**src/rtl/pipeline_hazard_ctrl_pkg.sv**
```systemverilog
// Shared encodings for the hazard controller: forwarding selects and memory-wait FSM states.
// Pure types and helpers; no logic, no latency.
package pipeline_hazard_ctrl_pkg;

    typedef enum logic [1:0] {
        FWD_RF  = 2'b00,
        FWD_MEM = 2'b01,
        FWD_WB  = 2'b10
    } fwd_sel_e;

    typedef enum logic [1:0] {
        ST_IDLE = 2'b00,
        ST_WAIT = 2'b01,
        ST_DONE = 2'b10
    } mem_state_e;

    // Width of the memory-wait down-counter; never zero so MEM_LAT=0 still elaborates.
    function automatic int lat_cnt_w(input int lat);
        return (lat > 0) ? $clog2(lat + 1) : 1;
    endfunction

endpackage

```
**src/rtl/pipeline_hazard_ctrl_if.sv**
```systemverilog
// Pipeline-side view of the hazard controller: stage register fields in, enables/flushes/selects out.
// Purely a signal bundle; timing is set by the controller and the pipeline registers.
interface pipeline_hazard_ctrl_if #(
    parameter int REG_ADDR_W = 5
);
    logic [REG_ADDR_W-1:0] id_rs1, id_rs2;
    logic                  id_uses_rs1, id_uses_rs2;
    logic                  id_is_branch, id_branch_taken;
    logic [REG_ADDR_W-1:0] ex_rs1, ex_rs2, ex_rd;
    logic                  ex_regwrite, ex_memread, ex_jalr_taken;
    logic [REG_ADDR_W-1:0] mem_rd;
    logic                  mem_regwrite, mem_memread, mem_memwrite;
    logic [REG_ADDR_W-1:0] wb_rd;
    logic                  wb_regwrite;

    logic [1:0]            forward_a, forward_b;
    logic                  fwd_id_a, fwd_id_b;
    logic                  pc_write, ifid_write, idex_write, exmem_write;
    logic                  ifid_flush, idex_flush, memwb_bubble;

    modport master (
        output id_rs1, id_rs2, id_uses_rs1, id_uses_rs2, id_is_branch, id_branch_taken,
               ex_rs1, ex_rs2, ex_rd, ex_regwrite, ex_memread, ex_jalr_taken,
               mem_rd, mem_regwrite, mem_memread, mem_memwrite, wb_rd, wb_regwrite,
        input  forward_a, forward_b, fwd_id_a, fwd_id_b,
               pc_write, ifid_write, idex_write, exmem_write,
               ifid_flush, idex_flush, memwb_bubble
    );

    modport slave (
        input  id_rs1, id_rs2, id_uses_rs1, id_uses_rs2, id_is_branch, id_branch_taken,
               ex_rs1, ex_rs2, ex_rd, ex_regwrite, ex_memread, ex_jalr_taken,
               mem_rd, mem_regwrite, mem_memread, mem_memwrite, wb_rd, wb_regwrite,
        output forward_a, forward_b, fwd_id_a, fwd_id_b,
               pc_write, ifid_write, idex_write, exmem_write,
               ifid_flush, idex_flush, memwb_bubble
    );

endinterface

```
**src/rtl/pipeline_hazard_ctrl_fwd_select.sv**
```systemverilog
// One source register against the EX/MEM and MEM/WB destinations; MEM wins, x0 never matches.
// Combinational, zero latency; no flow control.
module fwd_select
    import pipeline_hazard_ctrl_pkg::*;
#(
    parameter int REG_ADDR_W = 5
) (
    input  logic [REG_ADDR_W-1:0] rs_i,
    input  logic [REG_ADDR_W-1:0] mem_rd_i,
    input  logic                  mem_regwrite_i,
    input  logic                  mem_memread_i,
    input  logic [REG_ADDR_W-1:0] wb_rd_i,
    input  logic                  wb_regwrite_i,
    output fwd_sel_e              sel_o
);

    always_comb begin
        sel_o = FWD_RF;
        // A load in MEM has no ALU result to hand over yet.
        if (mem_regwrite_i && !mem_memread_i && (mem_rd_i != '0) && (mem_rd_i == rs_i)) begin
            sel_o = FWD_MEM;
        end else if (wb_regwrite_i && (wb_rd_i != '0) && (wb_rd_i == rs_i)) begin
            sel_o = FWD_WB;
        end
    end

endmodule

```
**src/rtl/pipeline_hazard_ctrl.sv**
```systemverilog
// Hazard controller for the 5-stage pipeline: forwarding, stalls, flushes, data-memory wait, perf counters.
// All controls combinational from current inputs and FSM state; only the FSM and counters are registered.
module pipeline_hazard_ctrl
    import pipeline_hazard_ctrl_pkg::*;
#(
    parameter int REG_ADDR_W = 5,
    parameter int MEM_LAT    = 0,
    parameter int CNT_W      = 16
) (
    input  logic                  clk,
    input  logic                  rst_n,
    input  logic                  enable_i,
    pipeline_hazard_ctrl_if.slave hz,
    output logic [CNT_W-1:0]      stall_cnt_o,
    output logic [CNT_W-1:0]      flush_cnt_o
);

    localparam int              CW       = lat_cnt_w(MEM_LAT);
    localparam int              LOAD_I   = (MEM_LAT > 0) ? MEM_LAT - 1 : 0;
    localparam logic [CW-1:0]   LOAD     = LOAD_I[CW-1:0];
    localparam bit              HAS_LAT  = (MEM_LAT > 0);

    fwd_sel_e   sel_ex_a, sel_ex_b, sel_id_a, sel_id_b;
    mem_state_e state_q, state_d;
    logic [CW-1:0]    count_q, count_d;
    logic [CNT_W-1:0] stall_q, flush_q;
    logic trigger, mem_stall, lu, bo, bo_a, bo_b;
    logic pc_write, ifid_write, idex_write, exmem_write, ifid_flush, idex_flush, memwb_bubble;

    fwd_select #(.REG_ADDR_W(REG_ADDR_W)) u_fwd_ex_a (
        .rs_i(hz.ex_rs1), .mem_rd_i(hz.mem_rd), .mem_regwrite_i(hz.mem_regwrite),
        .mem_memread_i(hz.mem_memread), .wb_rd_i(hz.wb_rd), .wb_regwrite_i(hz.wb_regwrite),
        .sel_o(sel_ex_a));
    fwd_select #(.REG_ADDR_W(REG_ADDR_W)) u_fwd_ex_b (
        .rs_i(hz.ex_rs2), .mem_rd_i(hz.mem_rd), .mem_regwrite_i(hz.mem_regwrite),
        .mem_memread_i(hz.mem_memread), .wb_rd_i(hz.wb_rd), .wb_regwrite_i(hz.wb_regwrite),
        .sel_o(sel_ex_b));
    // The decode comparator only has a bypass from EX/MEM, so WB matching is disabled here.
    fwd_select #(.REG_ADDR_W(REG_ADDR_W)) u_fwd_id_a (
        .rs_i(hz.id_rs1), .mem_rd_i(hz.mem_rd), .mem_regwrite_i(hz.mem_regwrite),
        .mem_memread_i(hz.mem_memread), .wb_rd_i(hz.wb_rd), .wb_regwrite_i(1'b0),
        .sel_o(sel_id_a));
    fwd_select #(.REG_ADDR_W(REG_ADDR_W)) u_fwd_id_b (
        .rs_i(hz.id_rs2), .mem_rd_i(hz.mem_rd), .mem_regwrite_i(hz.mem_regwrite),
        .mem_memread_i(hz.mem_memread), .wb_rd_i(hz.wb_rd), .wb_regwrite_i(1'b0),
        .sel_o(sel_id_b));

    assign hz.forward_a = sel_ex_a;
    assign hz.forward_b = sel_ex_b;
    assign hz.fwd_id_a  = hz.id_uses_rs1 && (sel_id_a == FWD_MEM);
    assign hz.fwd_id_b  = hz.id_uses_rs2 && (sel_id_b == FWD_MEM);

    assign lu = hz.ex_memread && (hz.ex_rd != '0) &&
                ((hz.id_uses_rs1 && (hz.ex_rd == hz.id_rs1)) ||
                 (hz.id_uses_rs2 && (hz.ex_rd == hz.id_rs2)));

    assign bo_a = hz.id_uses_rs1 && (hz.id_rs1 != '0) &&
                  ((hz.ex_regwrite && (hz.ex_rd == hz.id_rs1)) ||
                   (hz.mem_memread && (hz.mem_rd == hz.id_rs1)));
    assign bo_b = hz.id_uses_rs2 && (hz.id_rs2 != '0) &&
                  ((hz.ex_regwrite && (hz.ex_rd == hz.id_rs2)) ||
                   (hz.mem_memread && (hz.mem_rd == hz.id_rs2)));
    assign bo   = hz.id_is_branch && (bo_a || bo_b);

    assign trigger = enable_i && HAS_LAT && (hz.mem_memread || hz.mem_memwrite);

    always_ff @(posedge clk or negedge rst_n) begin
        if (!rst_n) begin
            state_q <= ST_IDLE;
            count_q <= '0;
        end else begin
            state_q <= state_d;
            count_q <= count_d;
        end
    end

    always_comb begin
        state_d   = state_q;
        count_d   = count_q;
        mem_stall = 1'b0;
        case (state_q)
            ST_IDLE: begin
                if (trigger) begin
                    mem_stall = 1'b1;
                    state_d   = ST_WAIT;
                    count_d   = LOAD;
                end
            end
            ST_WAIT: begin
                mem_stall = 1'b1;
                if (enable_i) begin
                    if (count_q == '0) state_d = ST_DONE;
                    else               count_d = count_q - CW'(1);
                end
            end
            // One release cycle so the access still sitting in MEM does not re-trigger.
            ST_DONE: begin
                if (enable_i) state_d = ST_IDLE;
            end
            default: state_d = ST_IDLE;
        endcase
    end

    always_comb begin
        pc_write     = 1'b1;
        ifid_write   = 1'b1;
        idex_write   = 1'b1;
        exmem_write  = 1'b1;
        ifid_flush   = 1'b0;
        idex_flush   = 1'b0;
        memwb_bubble = 1'b0;
        if (mem_stall) begin
            pc_write     = 1'b0;
            ifid_write   = 1'b0;
            idex_write   = 1'b0;
            exmem_write  = 1'b0;
            memwb_bubble = 1'b1;
        end else if (hz.ex_jalr_taken) begin
            ifid_flush = 1'b1;
            idex_flush = 1'b1;
        end else if (lu || bo) begin
            pc_write   = 1'b0;
            ifid_write = 1'b0;
            idex_flush = 1'b1;
        end else if (hz.id_branch_taken) begin
            ifid_flush = 1'b1;
        end
    end

    assign hz.pc_write     = pc_write;
    assign hz.ifid_write   = ifid_write;
    assign hz.idex_write   = idex_write;
    assign hz.exmem_write  = exmem_write;
    assign hz.ifid_flush   = ifid_flush;
    assign hz.idex_flush   = idex_flush;
    assign hz.memwb_bubble = memwb_bubble;

    always_ff @(posedge clk or negedge rst_n) begin
        if (!rst_n) begin
            stall_q <= '0;
            flush_q <= '0;
        end else if (enable_i) begin
            if (!pc_write && (stall_q != {CNT_W{1'b1}}))
                stall_q <= stall_q + CNT_W'(1);
            if ((ifid_flush || idex_flush) && (flush_q != {CNT_W{1'b1}}))
                flush_q <= flush_q + CNT_W'(1);
        end
    end

    assign stall_cnt_o = stall_q;
    assign flush_cnt_o = flush_q;

endmodule

```
**src/flat_wrapper.sv**
```systemverilog
// flat-port wrapper written by rule: the top's interface ports become plain ports
module pipeline_hazard_ctrl_flat import pipeline_hazard_ctrl_pkg::*;
#(
    parameter int REG_ADDR_W = 5,
    parameter int MEM_LAT    = 0,
    parameter int CNT_W      = 16
)
  (clk, rst_n, enable_i, stall_cnt_o, flush_cnt_o, hz_id_rs1, hz_id_rs2, hz_id_uses_rs1, hz_id_uses_rs2, hz_id_is_branch, hz_id_branch_taken, hz_ex_rs1, hz_ex_rs2, hz_ex_rd, hz_ex_regwrite, hz_ex_memread, hz_ex_jalr_taken, hz_mem_rd, hz_mem_regwrite, hz_mem_memread, hz_mem_memwrite, hz_wb_rd, hz_wb_regwrite, hz_forward_a, hz_forward_b, hz_fwd_id_a, hz_fwd_id_b, hz_pc_write, hz_ifid_write, hz_idex_write, hz_exmem_write, hz_ifid_flush, hz_idex_flush, hz_memwb_bubble);
  pipeline_hazard_ctrl_if #(.REG_ADDR_W(REG_ADDR_W)) hz_i ();
  input  logic clk;
  input  logic rst_n;
  input  logic enable_i;
  output logic [CNT_W-1:0] stall_cnt_o;
  output logic [CNT_W-1:0] flush_cnt_o;
  input wire logic [$bits(hz_i.id_rs1)-1:0] hz_id_rs1;
  input wire logic [$bits(hz_i.id_rs2)-1:0] hz_id_rs2;
  input wire logic [$bits(hz_i.id_uses_rs1)-1:0] hz_id_uses_rs1;
  input wire logic [$bits(hz_i.id_uses_rs2)-1:0] hz_id_uses_rs2;
  input wire logic [$bits(hz_i.id_is_branch)-1:0] hz_id_is_branch;
  input wire logic [$bits(hz_i.id_branch_taken)-1:0] hz_id_branch_taken;
  input wire logic [$bits(hz_i.ex_rs1)-1:0] hz_ex_rs1;
  input wire logic [$bits(hz_i.ex_rs2)-1:0] hz_ex_rs2;
  input wire logic [$bits(hz_i.ex_rd)-1:0] hz_ex_rd;
  input wire logic [$bits(hz_i.ex_regwrite)-1:0] hz_ex_regwrite;
  input wire logic [$bits(hz_i.ex_memread)-1:0] hz_ex_memread;
  input wire logic [$bits(hz_i.ex_jalr_taken)-1:0] hz_ex_jalr_taken;
  input wire logic [$bits(hz_i.mem_rd)-1:0] hz_mem_rd;
  input wire logic [$bits(hz_i.mem_regwrite)-1:0] hz_mem_regwrite;
  input wire logic [$bits(hz_i.mem_memread)-1:0] hz_mem_memread;
  input wire logic [$bits(hz_i.mem_memwrite)-1:0] hz_mem_memwrite;
  input wire logic [$bits(hz_i.wb_rd)-1:0] hz_wb_rd;
  input wire logic [$bits(hz_i.wb_regwrite)-1:0] hz_wb_regwrite;
  output wire logic [$bits(hz_i.forward_a)-1:0] hz_forward_a;
  output wire logic [$bits(hz_i.forward_b)-1:0] hz_forward_b;
  output wire logic [$bits(hz_i.fwd_id_a)-1:0] hz_fwd_id_a;
  output wire logic [$bits(hz_i.fwd_id_b)-1:0] hz_fwd_id_b;
  output wire logic [$bits(hz_i.pc_write)-1:0] hz_pc_write;
  output wire logic [$bits(hz_i.ifid_write)-1:0] hz_ifid_write;
  output wire logic [$bits(hz_i.idex_write)-1:0] hz_idex_write;
  output wire logic [$bits(hz_i.exmem_write)-1:0] hz_exmem_write;
  output wire logic [$bits(hz_i.ifid_flush)-1:0] hz_ifid_flush;
  output wire logic [$bits(hz_i.idex_flush)-1:0] hz_idex_flush;
  output wire logic [$bits(hz_i.memwb_bubble)-1:0] hz_memwb_bubble;
  assign hz_i.id_rs1 = hz_id_rs1;
  assign hz_i.id_rs2 = hz_id_rs2;
  assign hz_i.id_uses_rs1 = hz_id_uses_rs1;
  assign hz_i.id_uses_rs2 = hz_id_uses_rs2;
  assign hz_i.id_is_branch = hz_id_is_branch;
  assign hz_i.id_branch_taken = hz_id_branch_taken;
  assign hz_i.ex_rs1 = hz_ex_rs1;
  assign hz_i.ex_rs2 = hz_ex_rs2;
  assign hz_i.ex_rd = hz_ex_rd;
  assign hz_i.ex_regwrite = hz_ex_regwrite;
  assign hz_i.ex_memread = hz_ex_memread;
  assign hz_i.ex_jalr_taken = hz_ex_jalr_taken;
  assign hz_i.mem_rd = hz_mem_rd;
  assign hz_i.mem_regwrite = hz_mem_regwrite;
  assign hz_i.mem_memread = hz_mem_memread;
  assign hz_i.mem_memwrite = hz_mem_memwrite;
  assign hz_i.wb_rd = hz_wb_rd;
  assign hz_i.wb_regwrite = hz_wb_regwrite;
  assign hz_forward_a = hz_i.forward_a;
  assign hz_forward_b = hz_i.forward_b;
  assign hz_fwd_id_a = hz_i.fwd_id_a;
  assign hz_fwd_id_b = hz_i.fwd_id_b;
  assign hz_pc_write = hz_i.pc_write;
  assign hz_ifid_write = hz_i.ifid_write;
  assign hz_idex_write = hz_i.idex_write;
  assign hz_exmem_write = hz_i.exmem_write;
  assign hz_ifid_flush = hz_i.ifid_flush;
  assign hz_idex_flush = hz_i.idex_flush;
  assign hz_memwb_bubble = hz_i.memwb_bubble;
  pipeline_hazard_ctrl #(.REG_ADDR_W(REG_ADDR_W), .MEM_LAT(MEM_LAT), .CNT_W(CNT_W)) u_core (.clk(clk), .rst_n(rst_n), .enable_i(enable_i), .hz(hz_i), .stall_cnt_o(stall_cnt_o), .flush_cnt_o(flush_cnt_o));
endmodule
```
**config.mk**
```make
export PLATFORM = asap7
export DESIGN_NAME = pipeline_hazard_ctrl_flat
export DESIGN_NICKNAME = d
export VERILOG_FILES = /design/src/rtl/pipeline_hazard_ctrl_pkg.sv /design/src/rtl/pipeline_hazard_ctrl_if.sv /design/src/rtl/pipeline_hazard_ctrl_fwd_select.sv /design/src/rtl/pipeline_hazard_ctrl.sv /design/src/flat_wrapper.sv
export SDC_FILE = /design/constraint.sdc
export NUM_CORES = 1
export LEC_CHECK = 0
export BUFFER_PORTS_ARGS = -buffer_cell BUFx2_ASAP7_75t_R
export CELL_PAD_IN_SITES_DETAIL_PLACEMENT = 0
export CELL_PAD_IN_SITES_GLOBAL_PLACEMENT = 1
export CORE_ASPECT_RATIO = 0.75
export CORE_MARGIN = 0.5
export CORE_UTILIZATION = 44
export CORNER = WC
export CTS_CLUSTER_SIZE = 14
export DETAILED_ROUTE_END_ITERATION = 10
export PLACE_DENSITY_LB_ADDON = 0.1
export RECOVER_POWER = 100
export SETUP_SLACK_MARGIN = 50.0
export SLEW_MARGIN = 20
export SYNTH_ARGS = -nofsm -noshare
export SYNTH_HDL_FRONTEND = slang
export SYNTH_SLANG_ARGS = --single-unit
```
**constraint.sdc**
```tcl
# times in ps, capacitances in fF
create_clock -name clk -period 1100 [get_ports clk]
set_input_delay 275 -clock clk [delete_from_list [all_inputs] [get_ports clk]]
set_output_delay 275 -clock clk [all_outputs]
set_load 5 [all_outputs]
```
# Word level (Yosys, flattened, before mapping)
# Index checks and enable logic that the tools add are counted.
[totals] ramBits=0 mem_bits_ro=0 memories=0 word_cells=93 latch_bits=0 reg_bits=35
[op_classes] eq_ne=17 mux=24 n_mul=0 add_sub_neg=3 div=0 n_bitwise=1 magnitude_cmp=0 reduce_logical=44 shifts=0
[ops] cell="5-bit equality test" count=8
[ops] cell="16-bit by 1-bit adder with 16-bit output, second input constant" count=2
[ops] cell="16-bit inequality test, second input constant" count=2
[ops] cell="1-bit logical AND" count=26
[ops] cell="5-bit nonzero test" count=5
[ops] cell="1-bit two-way mux" count=16
[ops] cell="2-bit two-way mux" count=7
[ops] cell="1-bit logical OR" count=6
[ops] cell="2-bit inequality test, second input constant" count=3
[ops] cell="2-bit one-hot mux with 3 select lines" count=1
[ops] cell="2-bit AND reduction" count=3
[ops] cell="4-bit AND reduction" count=1
[ops] cell="1-bit equality test, second input constant" count=2
[ops] cell="2-bit by 1-bit equality test with 1-bit output, second input constant" count=1
[ops] cell="2-bit equality test, second input constant" count=1
[ops] cell="1-bit logical NOT" count=2
[ops] cell="2-bit logical NOT" count=1
[ops] cell="1-bit NOT" count=1
[ops] cell="1-bit subtractor, second input constant" count=1

# Longest topological paths before layout
# Gate-level depths: netlist of run 1.
[depth] ltp_word=13 depth_mapped=9 mapped_depth_nobuf=7

# By module
# Synthesis of run 1 repeated with hierarchy kept, for this count alone.
[unflattened] cells_unflattened=325 area_unflattened_um2=43.798
[by_module_without_submodules] mod="pipeline_hazard_ctrl" cells_per_inst=237 area_per_inst_um2=32.718 instances=1
[by_module_without_submodules] mod="fwd_select" cells_per_inst=22 area_per_inst_um2=2.770 instances=4

# Least setup slack after synthesis of run 1
# No wires, ideal clock.
[synth_timing] path_type="input port to output port" from="in hz_id_rs2[4]" to="out hz_pc_write" arrival_ps=681.9 slack_ps=143.1 n_path_buf=3 path_stages=9 path_cell_list="XNOR2x2 AND5x1 AO32x1 AND4x1 OR3x1 BUFx2 BUFx2 NAND2x1 BUFx2"
[synth_via] elab_chain_cells=10
[synth_rtl] element="from (decl)" line_no="flat_wrapper.sv:16" text="input wire logic [$bits(hz_i.id_rs2)-1:0] hz_id_rs2;"
[synth_rtl] element="5-bit equality test (on tied branches)" line_no="pipeline_hazard_ctrl.sv:55, pipeline_hazard_ctrl.sv:61, pipeline_hazard_ctrl.sv:62"
[synth_rtl] element="1-bit logical AND (on tied branches)" line_no="pipeline_hazard_ctrl.sv:61, pipeline_hazard_ctrl.sv:62"
[synth_rtl] element="1-bit logical OR" line_no="pipeline_hazard_ctrl.sv:61" text="((hz.ex_regwrite && (hz.ex_rd == hz.id_rs2)) ||"
[synth_rtl] element="1-bit logical AND" line_no="pipeline_hazard_ctrl.sv:60" text="assign bo_b = hz.id_uses_rs2 && (hz.id_rs2 != '0) &&"
[synth_rtl] element="1-bit logical OR" line_no="pipeline_hazard_ctrl.sv:63" text="assign bo = hz.id_is_branch && (bo_a || bo_b);"
[synth_rtl] element="1-bit logical AND" line_no="pipeline_hazard_ctrl.sv:63"
[synth_rtl] element="1-bit logical OR (*)" line_no="pipeline_hazard_ctrl.sv:121" text="end else if (lu || bo) begin"
[synth_rtl] element="1-bit two-way mux (*) (3 in a row)"
[synth_rtl] element="to (decl)" line_no="flat_wrapper.sv:37" text="output wire logic [$bits(hz_i.pc_write)-1:0] hz_pc_write;"
# Every way passes the cells marked *; elsewhere a longest branch is shown, timed or not.

# Worst setup path after layout of run 1
[layout_timing] from="in hz_mem_rd[4]" to="out hz_ifid_flush"
[layout_via] elab_chain_cells=10
[layout_rtl] element="from (decl)" line_no="flat_wrapper.sv:27" text="input wire logic [$bits(hz_i.mem_rd)-1:0] hz_mem_rd;"
[layout_rtl] element="5-bit equality test (on tied branches)" line_no="pipeline_hazard_ctrl.sv:59, pipeline_hazard_ctrl.sv:62"
[layout_rtl] element="1-bit logical AND (on tied branches)" line_no="pipeline_hazard_ctrl.sv:59, pipeline_hazard_ctrl.sv:62"
[layout_rtl] element="1-bit logical OR (on tied branches)" line_no="pipeline_hazard_ctrl.sv:58, pipeline_hazard_ctrl.sv:61"
[layout_rtl] element="1-bit logical AND (on tied branches)" line_no="pipeline_hazard_ctrl.sv:57, pipeline_hazard_ctrl.sv:60"
[layout_rtl] element="1-bit logical OR (*)" line_no="pipeline_hazard_ctrl.sv:63"
[layout_rtl] element="1-bit logical AND (*)" line_no="pipeline_hazard_ctrl.sv:63"
[layout_rtl] element="1-bit logical OR (*)" line_no="pipeline_hazard_ctrl.sv:121"
[layout_rtl] element="1-bit two-way mux (*)" line_no="pipeline_hazard_ctrl.sv:121"
[layout_rtl] element="1-bit two-way mux (*)" line_no="pipeline_hazard_ctrl.sv:118" text="end else if (hz.ex_jalr_taken) begin"
[layout_rtl] element="1-bit two-way mux (*)" line_no="pipeline_hazard_ctrl.sv:112" text="if (mem_stall) begin"
[layout_rtl] element="to (decl)" line_no="flat_wrapper.sv:41" text="output wire logic [$bits(hz_i.ifid_flush)-1:0] hz_ifid_flush;"
# Marked as above.

==> results of run 1 <==
-- per-stage QoR --
step                total power [uW]  area, um^2
detailed placement               137        45.2
CTS                              153        45.9
global route                     158        45.9
floorplan                        116        38.0
global placement                 136        45.2
finish                           152        45.9
-- flip-flops by register name (all words and copies together), names as in the netlist --
name	cells
u_core.stall_cnt_o	16
u_core.flush_cnt_o	16
-- cell families after synthesis --
logic type / synth area share [%]
and+or+nand+nor: 24.9
xor gates and xnor gates: 31.7
AOI/OAI and AO/OA: 1.91
buffers and inverters: 8.09
other: 0.239
DFF: 33.2
-- worst min path at each step --
stage          depth (start not counted)  slack, ps                     to                  start
3_3_place_gp                           1         90  u_core.stall_cnt_o[5]  u_core.stall_cnt_o[5]
6_report                               1         89  u_core.stall_cnt_o[5]  u_core.stall_cnt_o[5]
5_1_grt                                1         93  u_core.stall_cnt_o[5]  u_core.stall_cnt_o[5]
3_5_place_dp                           1         91  u_core.stall_cnt_o[2]  u_core.stall_cnt_o[2]
4_1_cts                                1         90  u_core.stall_cnt_o[5]  u_core.stall_cnt_o[5]
2_1_floorplan                          1         86  u_core.stall_cnt_o[9]  u_core.stall_cnt_o[9]
-- power breakdown --
group	internal [uW]	switching, uW
Clock	7.58	9.02
Combinational	33.4	42.8
Sequential	44.3	14.7
Total	85.3	66.6
-- layout make-up --
cell class / count / area, um^2
fillers: 464 / 36.1
tie cells: 35 / 1.53
clock buffers: 7 / 0.642
clock inverters: 1 / 0.0729
inverters: 44 / 1.92
flip-flops and latches: 32 / 12.1
well taps: 58 / 1.69
repair buffers: 90 / 6.56
multi-input cells: 167 / 21.4
-- cells in the final DEF, fill, tap and decap left out, types with 2 or more instances in the layout --
cell         count
BUFx2           96
XNOR2x2         45
INVx1           44
TIEHIx1         34
DFFASRHQNx1     32
XNOR2x1         25
AND4x1          17
AND3x1          14
AND5x1          10
AND4x2          10
NOR2x1           9
OR5x1            7
OR3x1            5
OR4x1            5
AND2x2           4
NAND2x1          3
AO21x1           3
OA21x2           2
AND3x2           2
-- per-layer routing --
metal / track usage [%] / vias to the layer above / wire, um
M3: 14.9 / 199 / 295
M5: 2.22 / 0 / 22
M7: 0 / - / 0
M2: 20.9 / 1469 / 295
M1: - / 1026 / -
M4: 3.88 / 50 / 77
M6: 0 / 0 / 0
==> results.py, run 1 <==
metrics = {
    "logic_synthesis": {
        "avgSynthCellArea_um2": 0.142,
        "synth_cell_type_count": 28,
        "ys_top_cells_by_count": "XNOR2x2 (45), INVx1 (44), DFFASRHQNx1 (32), XNOR2x1 (25), AND4x1 (17)",
        "synthFlopType": "DFFASRHQNx1",
        "async_flop_share_pct": 100,
        "yosysTopAreaCell": "DFFASRHQNx1",
        "synthMostInstantiatedCell": "XNOR2x2",
        "syn_inst": 258,
        "yosys_register_bits": 32,
        "synthTopCellsByArea": "DFFASRHQNx1 (33%), XNOR2x2 (20%), XNOR2x1 (12%)",
        "netlist.area_leader.share_pct": 33.2,
        "synth_area_um2": 36.6,
        "ys_seq_area_share_pct": 33.2,
        "synth_warnings": 1,
    },
    "sta": {
        "finalHoldViolCount": 0,
        "finalSetupViolCount": 0,
        "tns_ps": 0,
        "fin_crit_ps": 931,
        "timing.final.ws_setup_ps": 169,
        "tightest_slew_ps": 214,
        "fmax_ghz": 1.07,
        "finalMaxSlewViolations": 0,
        "hold_slack_ps": 88.8,
        "skew_ps": 9.95,
        "rsz0062_at_grt": "false",
        "post-route-period-util_pct": 84.6,
        "maxSlewHeadroom_pct": 33.2,
    },
    "critical_path": {
        "endpoint": "hz_ifid_flush",
        "cp_top_family": "simple AND/OR/NAND/NOR gates",
        "crit_path_end_kind": "output pin",
        "worstPathRequired_ps": 825,
        "crit_type": "in2out",
        "crit_top_cell": "BUFx2",
        "crit_path_cell_trace": "BUFx2 > XNOR2x2 > AND5x1 > AO32x1 > AND4x1 > OR3x1 > INVx1 > AO21x1 > BUFx2",
        "cp.arrival_ps": 656,
        "critical-path-max-stage-delay_ps": 63,
        "crit_start": "hz_mem_rd[4]",
        "critical_path.slowest_cell": "AND5x1",
        "start_kind": "input port",
        "r2r-end": "u_core.flush_cnt_o[9]",
        "reg2reg_slack_ps": 423,
        "reg2reg_depth": 7,
        "cp.depth": 9,
        "worstReg2RegStart": "u_core.flush_cnt_o[1]",
        "critPathMaxFanout": 5,
        "cp.buffers_inverters": 3,
    },
    "layout": {
        "final_nets": 424,
        "layout-drive-gt1-share_pct": 44.1,
        "antenna_cells": 0,
        "syn2layout_area_growth_pct": 25.6,
        "final_util_pct": 56.0,
        "layout.cells.non_filler": 434,
    },
    "clock_tree": {
        "post_cts.repair.setup_buffers": 0,
        "cts_resized": 0,
        "root_buffer": "BUFx2",
        "cts_sinks": 32,
        "h-tree-depth": 2,
        "tritoncts": "built",
        "path_clk_slew_ps": 42,
        "clk_latency_ps": 76,
        "cts_buffers": 5,
        "cts.path.max_buffers": 2,
        "hold_buffers": 0,
    },
    "global_routing": {
        "grt_overflow": 0,
        "grt_pass1_vias": 2635,
        "grt_start_max_net_pins": 33,
        "grt_pass1_wl_mm": 1.14,
        "grt_use_total_pct": 8.50,
    },
    "route": {
        "dr.pass1.iters": 2,
        "vias_per_cell": 6.32,
        "vias": 2744,
        "routed_wl_um": 691,
        "final_antenna_net_count": 0,
        "drt_iter0_markers": 39,
        "avgRoutedWirePerCell_um": 1.59,
        "drc_errors": 0,
    },
    "pwr": {
        "pwr_density_cell_nw_per_um2": 3310,
        "ir_drop_v": 0.00127,
        "p_leak_uw": 0.448,
    },
    "die": {
        "fp.coreArea_um2": 82.0,
        "initial_core_util_pct": 44.6,
        "die_height_um": 8.90,
        "row_count": 29,
        "io_pins": 94,
        "die_x_um": 11.5,
        "die-area_um2": 103,
    },
    "run_status": {
        "status": "complete, no violations",
    },
    "run": {
        "maxCapViolations": 0,
    },
    "place": {
        "dpl.hpwl_um": 553,
        "gp_congestion": 0.537,
        "dp_slack_ps": 172,
        "place_inst": 426,
        "io_buffers": 89,
    },
    "worst_hold_path": {
        "hp-class": "reg2reg",
    },
}
(Power assumes the default switching activity.)
==> inputs of run 2 (changes only) <==
--- a/config.mk
+++ b/config.mk
@@ -10,7 +10,7 @@
 export CELL_PAD_IN_SITES_GLOBAL_PLACEMENT = 1
 export CORE_ASPECT_RATIO = 0.75
 export CORE_MARGIN = 0.5
-export CORE_UTILIZATION = 44
+export CORE_UTILIZATION = 41
 export CORNER = WC
 export CTS_CLUSTER_SIZE = 14
 export DETAILED_ROUTE_END_ITERATION = 10
==> constraint.sdc (replaced) <==
# times in ps, capacitances in fF
create_clock -name clk -period 970 [get_ports clk]
set_input_delay 242.5 -clock clk [delete_from_list [all_inputs] [get_ports clk]]
set_output_delay 242.5 -clock clk [all_outputs]
set_load 5 [all_outputs]
==> results.py, run 2 (synthesized netlist as in run 1, its figures left out) <==
metrics = {
    "route": {
        "drc_errors": 0,
        "final_antenna_net_count": 0,
        "top_layer": "M5",
        "wl_m2_um": 305,
        "wl_m3_um": 294,
        "routed_wl_um": 698,
        "drt_iter0_markers": 72,
        "dr.pass1.iters": 2,
        "vias": 2692,
        "m4_length_um": 77,
        "avgRoutedWirePerCell_um": 1.60,
        "vias_per_cell": 6.17,
    },
    "run": {
        "maxCapViolations": 0,
    },
    "place": {
        "io_buffers": 89,
        "gp_congestion": 0.529,
        "dpl.hpwl_um": 561,
        "place_area_um2": 45.3,
    },
    "critical_path": {
        "crit_start": "hz_mem_rd[4]",
        "crit_type": "in2out",
        "worstReg2RegStart": "u_core.flush_cnt_o[1]",
        "critical-path-max-stage-delay_ps": 63,
        "critical_path.slowest_cell": "AND5x1",
        "endpoint": "hz_ifid_flush",
        "reg2reg_slack_ps": 301,
        "crit_path_end_kind": "output pin",
        "cp.arrival_ps": 615,
        "start_kind": "input port",
        "crit_path_cell_trace": "BUFx2 > XNOR2x2 > AND5x1 > AO32x1 > AND4x1 > OR3x1 > INVx1 > AO21x1 > BUFx2",
        "worstPathRequired_ps": 728,
        "r2r-end": "u_core.flush_cnt_o[7]",
        "critPathMaxFanout": 5,
        "reg2reg_depth": 7,
        "crit_top_cell": "BUFx2",
    },
    "global_routing": {
        "grt_overflow": 0,
        "grt_start_max_net_pins": 33,
        "grt_pass1_wl_mm": 1.14,
        "grt_pass1_vias": 2617,
        "grt_use_total_pct": 8.06,
    },
    "sta": {
        "finalHoldViolCount": 0,
        "finalMaxSlewViolations": 0,
        "finalSetupViolCount": 0,
        "post-route-period-util_pct": 88.4,
        "fmax_ghz": 1.17,
        "rsz0062_at_grt": "false",
        "tns_ps": 0,
        "maxSlewHeadroom_pct": 32.3,
        "hold_slack_ps": 89.2,
        "skew_ps": 5.54,
        "fin_crit_ps": 858,
        "tightest_slew_ps": 217,
    },
    "clock_tree": {
        "h-tree-depth": 2,
        "path_clk_slew_ps": 32,
        "clk_latency_ps": 78,
        "cts.path.max_buffers": 2,
        "tritoncts": "built",
        "cts_resized": 0,
        "hold_buffers": 0,
        "cts_sinks": 32,
        "post_cts.repair.setup_buffers": 0,
        "root_buffer": "BUFx4",
        "cts_buffers": 5,
    },
    "pwr": {
        "p_leak_uw": 0.452,
        "pwr_density_cell_nw_per_um2": 3820,
        "ir_drop_v": 0.00156,
    },
    "worst_hold_path": {
        "hp-class": "reg2reg",
    },
    "layout": {
        "final_nets": 424,
        "design_area_um2": 46.1,
        "syn2layout_area_growth_pct": 26.2,
        "layout-drive-gt1-share_pct": 44.1,
        "antenna_cells": 0,
        "final_cell_mix": "BUFx2 (91), XNOR2x2 (45), INVx1 (44)",
        "layout_commonest_cell": "BUFx2",
    },
    "die": {
        "initial_core_util_pct": 41.6,
        "io_pins": 94,
        "die_height_um": 9.18,
        "fp.coreArea_um2": 87.9,
        "die-area_um2": 109,
        "row_count": 30,
        "die_x_um": 11.9,
    },
    "run_status": {
        "status": "complete, no violations",
    },
}
run 2: cell types whose count changed in the layout (fill, tap and decap cells not counted):
cell   change
BUFx2      -5
BUFx4      +5
run 2: power by group:
group	internal [uW]	switching [uW]
combinational	37.9	48.4
sequential	50.4	16.9
clock	11.7	10.4
run 2: area by class of cell:
| cell class | instances | area [um^2] |
|---|---|---|
| inverters | 44 | 1.92 |
| well taps | 60 | 1.75 |
| fillers | 500 | 41.8 |
| tie cells | 35 | 1.53 |
| flip-flops and latches | 32 | 12.1 |
| repair buffers | 90 | 6.56 |
| clock buffers | 7 | 0.787 |
| multi-input cells | 167 | 21.4 |
| clock inverters | 1 | 0.0729 |
run 2: worst min-delay path by stage:
stage,endpoint,slack [ps],from,depth (start not counted)
3_5_place_dp,u_core.stall_cnt_o[10],90,u_core.stall_cnt_o[10],1
3_3_place_gp,u_core.stall_cnt_o[14],90,u_core.stall_cnt_o[14],1
5_1_grt,u_core.flush_cnt_o[6],94,u_core.flush_cnt_o[6],1
4_1_cts,u_core.stall_cnt_o[14],90,u_core.stall_cnt_o[14],1
2_1_floorplan,u_core.stall_cnt_o[9],86,u_core.stall_cnt_o[9],1
6_report,u_core.stall_cnt_o[10],89,u_core.stall_cnt_o[10],1
run 2: worst max-delay path, delay by kind of cell:
kind | cells | cell delay [ps]
AND/OR/NAND/NOR | 3 | 158
buffers and inverters | 3 | 95
AO/OA/AOI/OAI | 2 | 71
XOR/XNOR | 1 | 47
run 2: metal layers:
layer / vias to the layer above / global-route usage, %
M1: 1025 / -
M6: 0 / 0
M2: 1442 / 21.0
M4: 44 / 3.73
M3: 181 / 13.3
M5: 0 / 2.12
M7: - / 0
run 2: per-stage QoR:
stage	cells	util (%)	worst slack, ps	power, uW
floorplan	291	-	78.1	131
global placement	428	51.5	109	155
global route	436	52.5	96.7	183
detailed placement	428	51.5	110	155
finish	436	52.5	112	176
CTS	436	52.5	109	177
==> inputs of run 3 (changes only) <==
==> constraint.sdc (replaced) <==
# times in ps, capacitances in fF
create_clock -name clk -period 800 [get_ports clk]
set_input_delay 200 -clock clk [delete_from_list [all_inputs] [get_ports clk]]
set_output_delay 200 -clock clk [all_outputs]
set_load 5 [all_outputs]
==> results.py, run 3 (synthesized netlist as in run 1, its figures left out) <==
metrics = {
    "critical_path": {
        "crit_path_end_kind": "output pin",
        "reg2reg_slack_ps": 132,
        "cp.arrival_ps": 557,
        "r2r-end": "u_core.flush_cnt_o[9]",
        "worstReg2RegStart": "u_core.flush_cnt_o[1]",
        "crit_type": "in2out",
        "critPathMaxFanout": 4,
        "start_kind": "input port",
        "worstPathRequired_ps": 600,
        "reg2reg_depth": 7,
    },
    "die": {
        "initial_core_util_pct": 41.6,
        "fp.coreArea_um2": 87.9,
        "io_pins": 94,
        "die_x_um": 11.9,
        "die-area_um2": 109,
        "row_count": 30,
        "die_height_um": 9.18,
    },
    "global_routing": {
        "grt_overflow": 0,
        "grt_pass1_wl_mm": 1.16,
        "grt_start_max_net_pins": 33,
        "grt_use_total_pct": 8.22,
        "grt_pass1_vias": 2610,
    },
    "clock_tree": {
        "tritoncts": "built",
        "cts_sinks": 32,
        "cts.path.max_buffers": 2,
        "root_buffer": "BUFx4",
        "cts_buffers": 5,
        "hold_buffers": 0,
        "clk_latency_ps": 79,
        "h-tree-depth": 2,
        "path_clk_slew_ps": 30,
    },
    "layout": {
        "antenna_cells": 0,
        "layout_commonest_cell": "BUFx2",
        "syn2layout_area_growth_pct": 30.1,
        "final_util_pct": 54.1,
        "final_nets": 430,
        "design_area_um2": 47.6,
        "final_cell_mix": "BUFx2 (85), XNOR2x2 (45), INVx1 (44)",
        "layout-drive-gt1-share_pct": 45.0,
    },
    "route": {
        "avgRoutedWirePerCell_um": 1.62,
        "drt_iter0_markers": 46,
        "final_antenna_net_count": 0,
        "vias": 2727,
        "drc_errors": 0,
        "routed_wl_um": 718,
        "vias_per_cell": 6.17,
        "dr.pass1.iters": 3,
    },
    "sta": {
        "fin_crit_ps": 757,
        "tightest_slew_ps": 218,
        "rsz0062_at_grt": "false",
        "timing.final.ws_setup_ps": 42.6,
        "finalMaxSlewViolations": 0,
        "finalHoldViolCount": 0,
        "finalSetupViolCount": 0,
        "tns_ps": 0,
        "fmax_ghz": 1.32,
        "maxSlewHeadroom_pct": 32.0,
        "skew_ps": 5.66,
        "post-route-period-util_pct": 94.7,
    },
    "pwr": {
        "ir_drop_v": 0.00204,
        "power_uw": 215,
        "pwr_density_cell_nw_per_um2": 4520,
        "p_leak_uw": 0.485,
    },
    "worst_hold_path": {
        "holdCritStartpoint": "u_core.stall_cnt_o[5]",
        "hp-class": "reg2reg",
        "hold_path_end": "u_core.stall_cnt_o[5]",
        "whs_path_depth": 1,
    },
    "place": {
        "dp_slack_ps": 25.3,
        "dpl.hpwl_um": 573,
        "gp_congestion": 0.532,
        "io_buffers": 89,
        "place_area_um2": 45.7,
    },
    "run": {
        "maxCapViolations": 0,
    },
    "run_status": {
        "status": "complete, no violations",
    },
}
-- run 3: repair_timing --
| action | CTS | global route |
|---|---|---|
| gates resized for setup | 14 | 22 |
| setup buffers | 0 | 1 |
| setup endpoints to repair | 4 | 3 |
| pin swaps | 5 | 9 |
-- run 3: worst max-delay path by stage --
stage	from	end	slack, ps	cells past startpoint
2_1_floorplan	hz_mem_rd[4]	hz_pc_write	50	9
3_3_place_gp	hz_mem_rd[0]	hz_pc_write	27	9
3_5_place_dp	hz_mem_rd[0]	hz_ifid_write	25	9
4_1_cts	hz_mem_rd[0]	hz_pc_write	50	9
5_1_grt	hz_mem_rd[2]	hz_ifid_write	32	9
6_report	hz_mem_rd[2]	hz_ifid_write	43	9
-- run 3: stage by stage --
step                      hold slack, ps  std cells
after floorplan                     86.3        291
after global placement              90.1        433
after detailed placement            90.3        433
after CTS                           90.3        441
after global routing                93.1        442
final                               90.0        442
-- run 3: power by group --
| part | switching (uW) | total (uW) | internal (uW) |
|---|---|---|---|
| Clock | 13.4 | 27.2 | 13.8 |
| Combinational | 58.6 | 106 | 47.1 |
| Sequential | 20.4 | 81.6 | 61.1 |
-- run 3: layout make-up --
cell class / count / area (um^2)
clock buffer: 6 / 0.714
clock inverter: 2 / 0.160
fill: 501 / 40.4
inverter: 44 / 1.92
multi-input combinational: 167 / 21.4
sequential: 32 / 12.1
tap: 60 / 1.75
tie: 35 / 1.53
timing repair buffer: 96 / 7.92
-- run 3: critical path, stage by stage --
cell and delay (ps):
BUFx2 29, XNOR2x2 44, AND5x1 56, AO32x1 40, AND4x1 48, OR3x1 41, BUFx2 39, NAND2x2 15
BUFx2 43
-- run 3: per-layer routing --
| layer | part of all wire, % | vias up | wire [um] | global-route usage [%] |
|---|---|---|---|---|
| M7 | 0 | - | 0 | 0 |
| M6 | 0 | 0 | 0 | 0 |
| M5 | 2.8 | 0 | 20 | 2.08 |
| M4 | 9.6 | 49 | 69 | 3.66 |
| M3 | 45 | 158 | 326 | 14.7 |
| M2 | 42 | 1484 | 302 | 20.1 |
| M1 | - | 1036 | - | - |
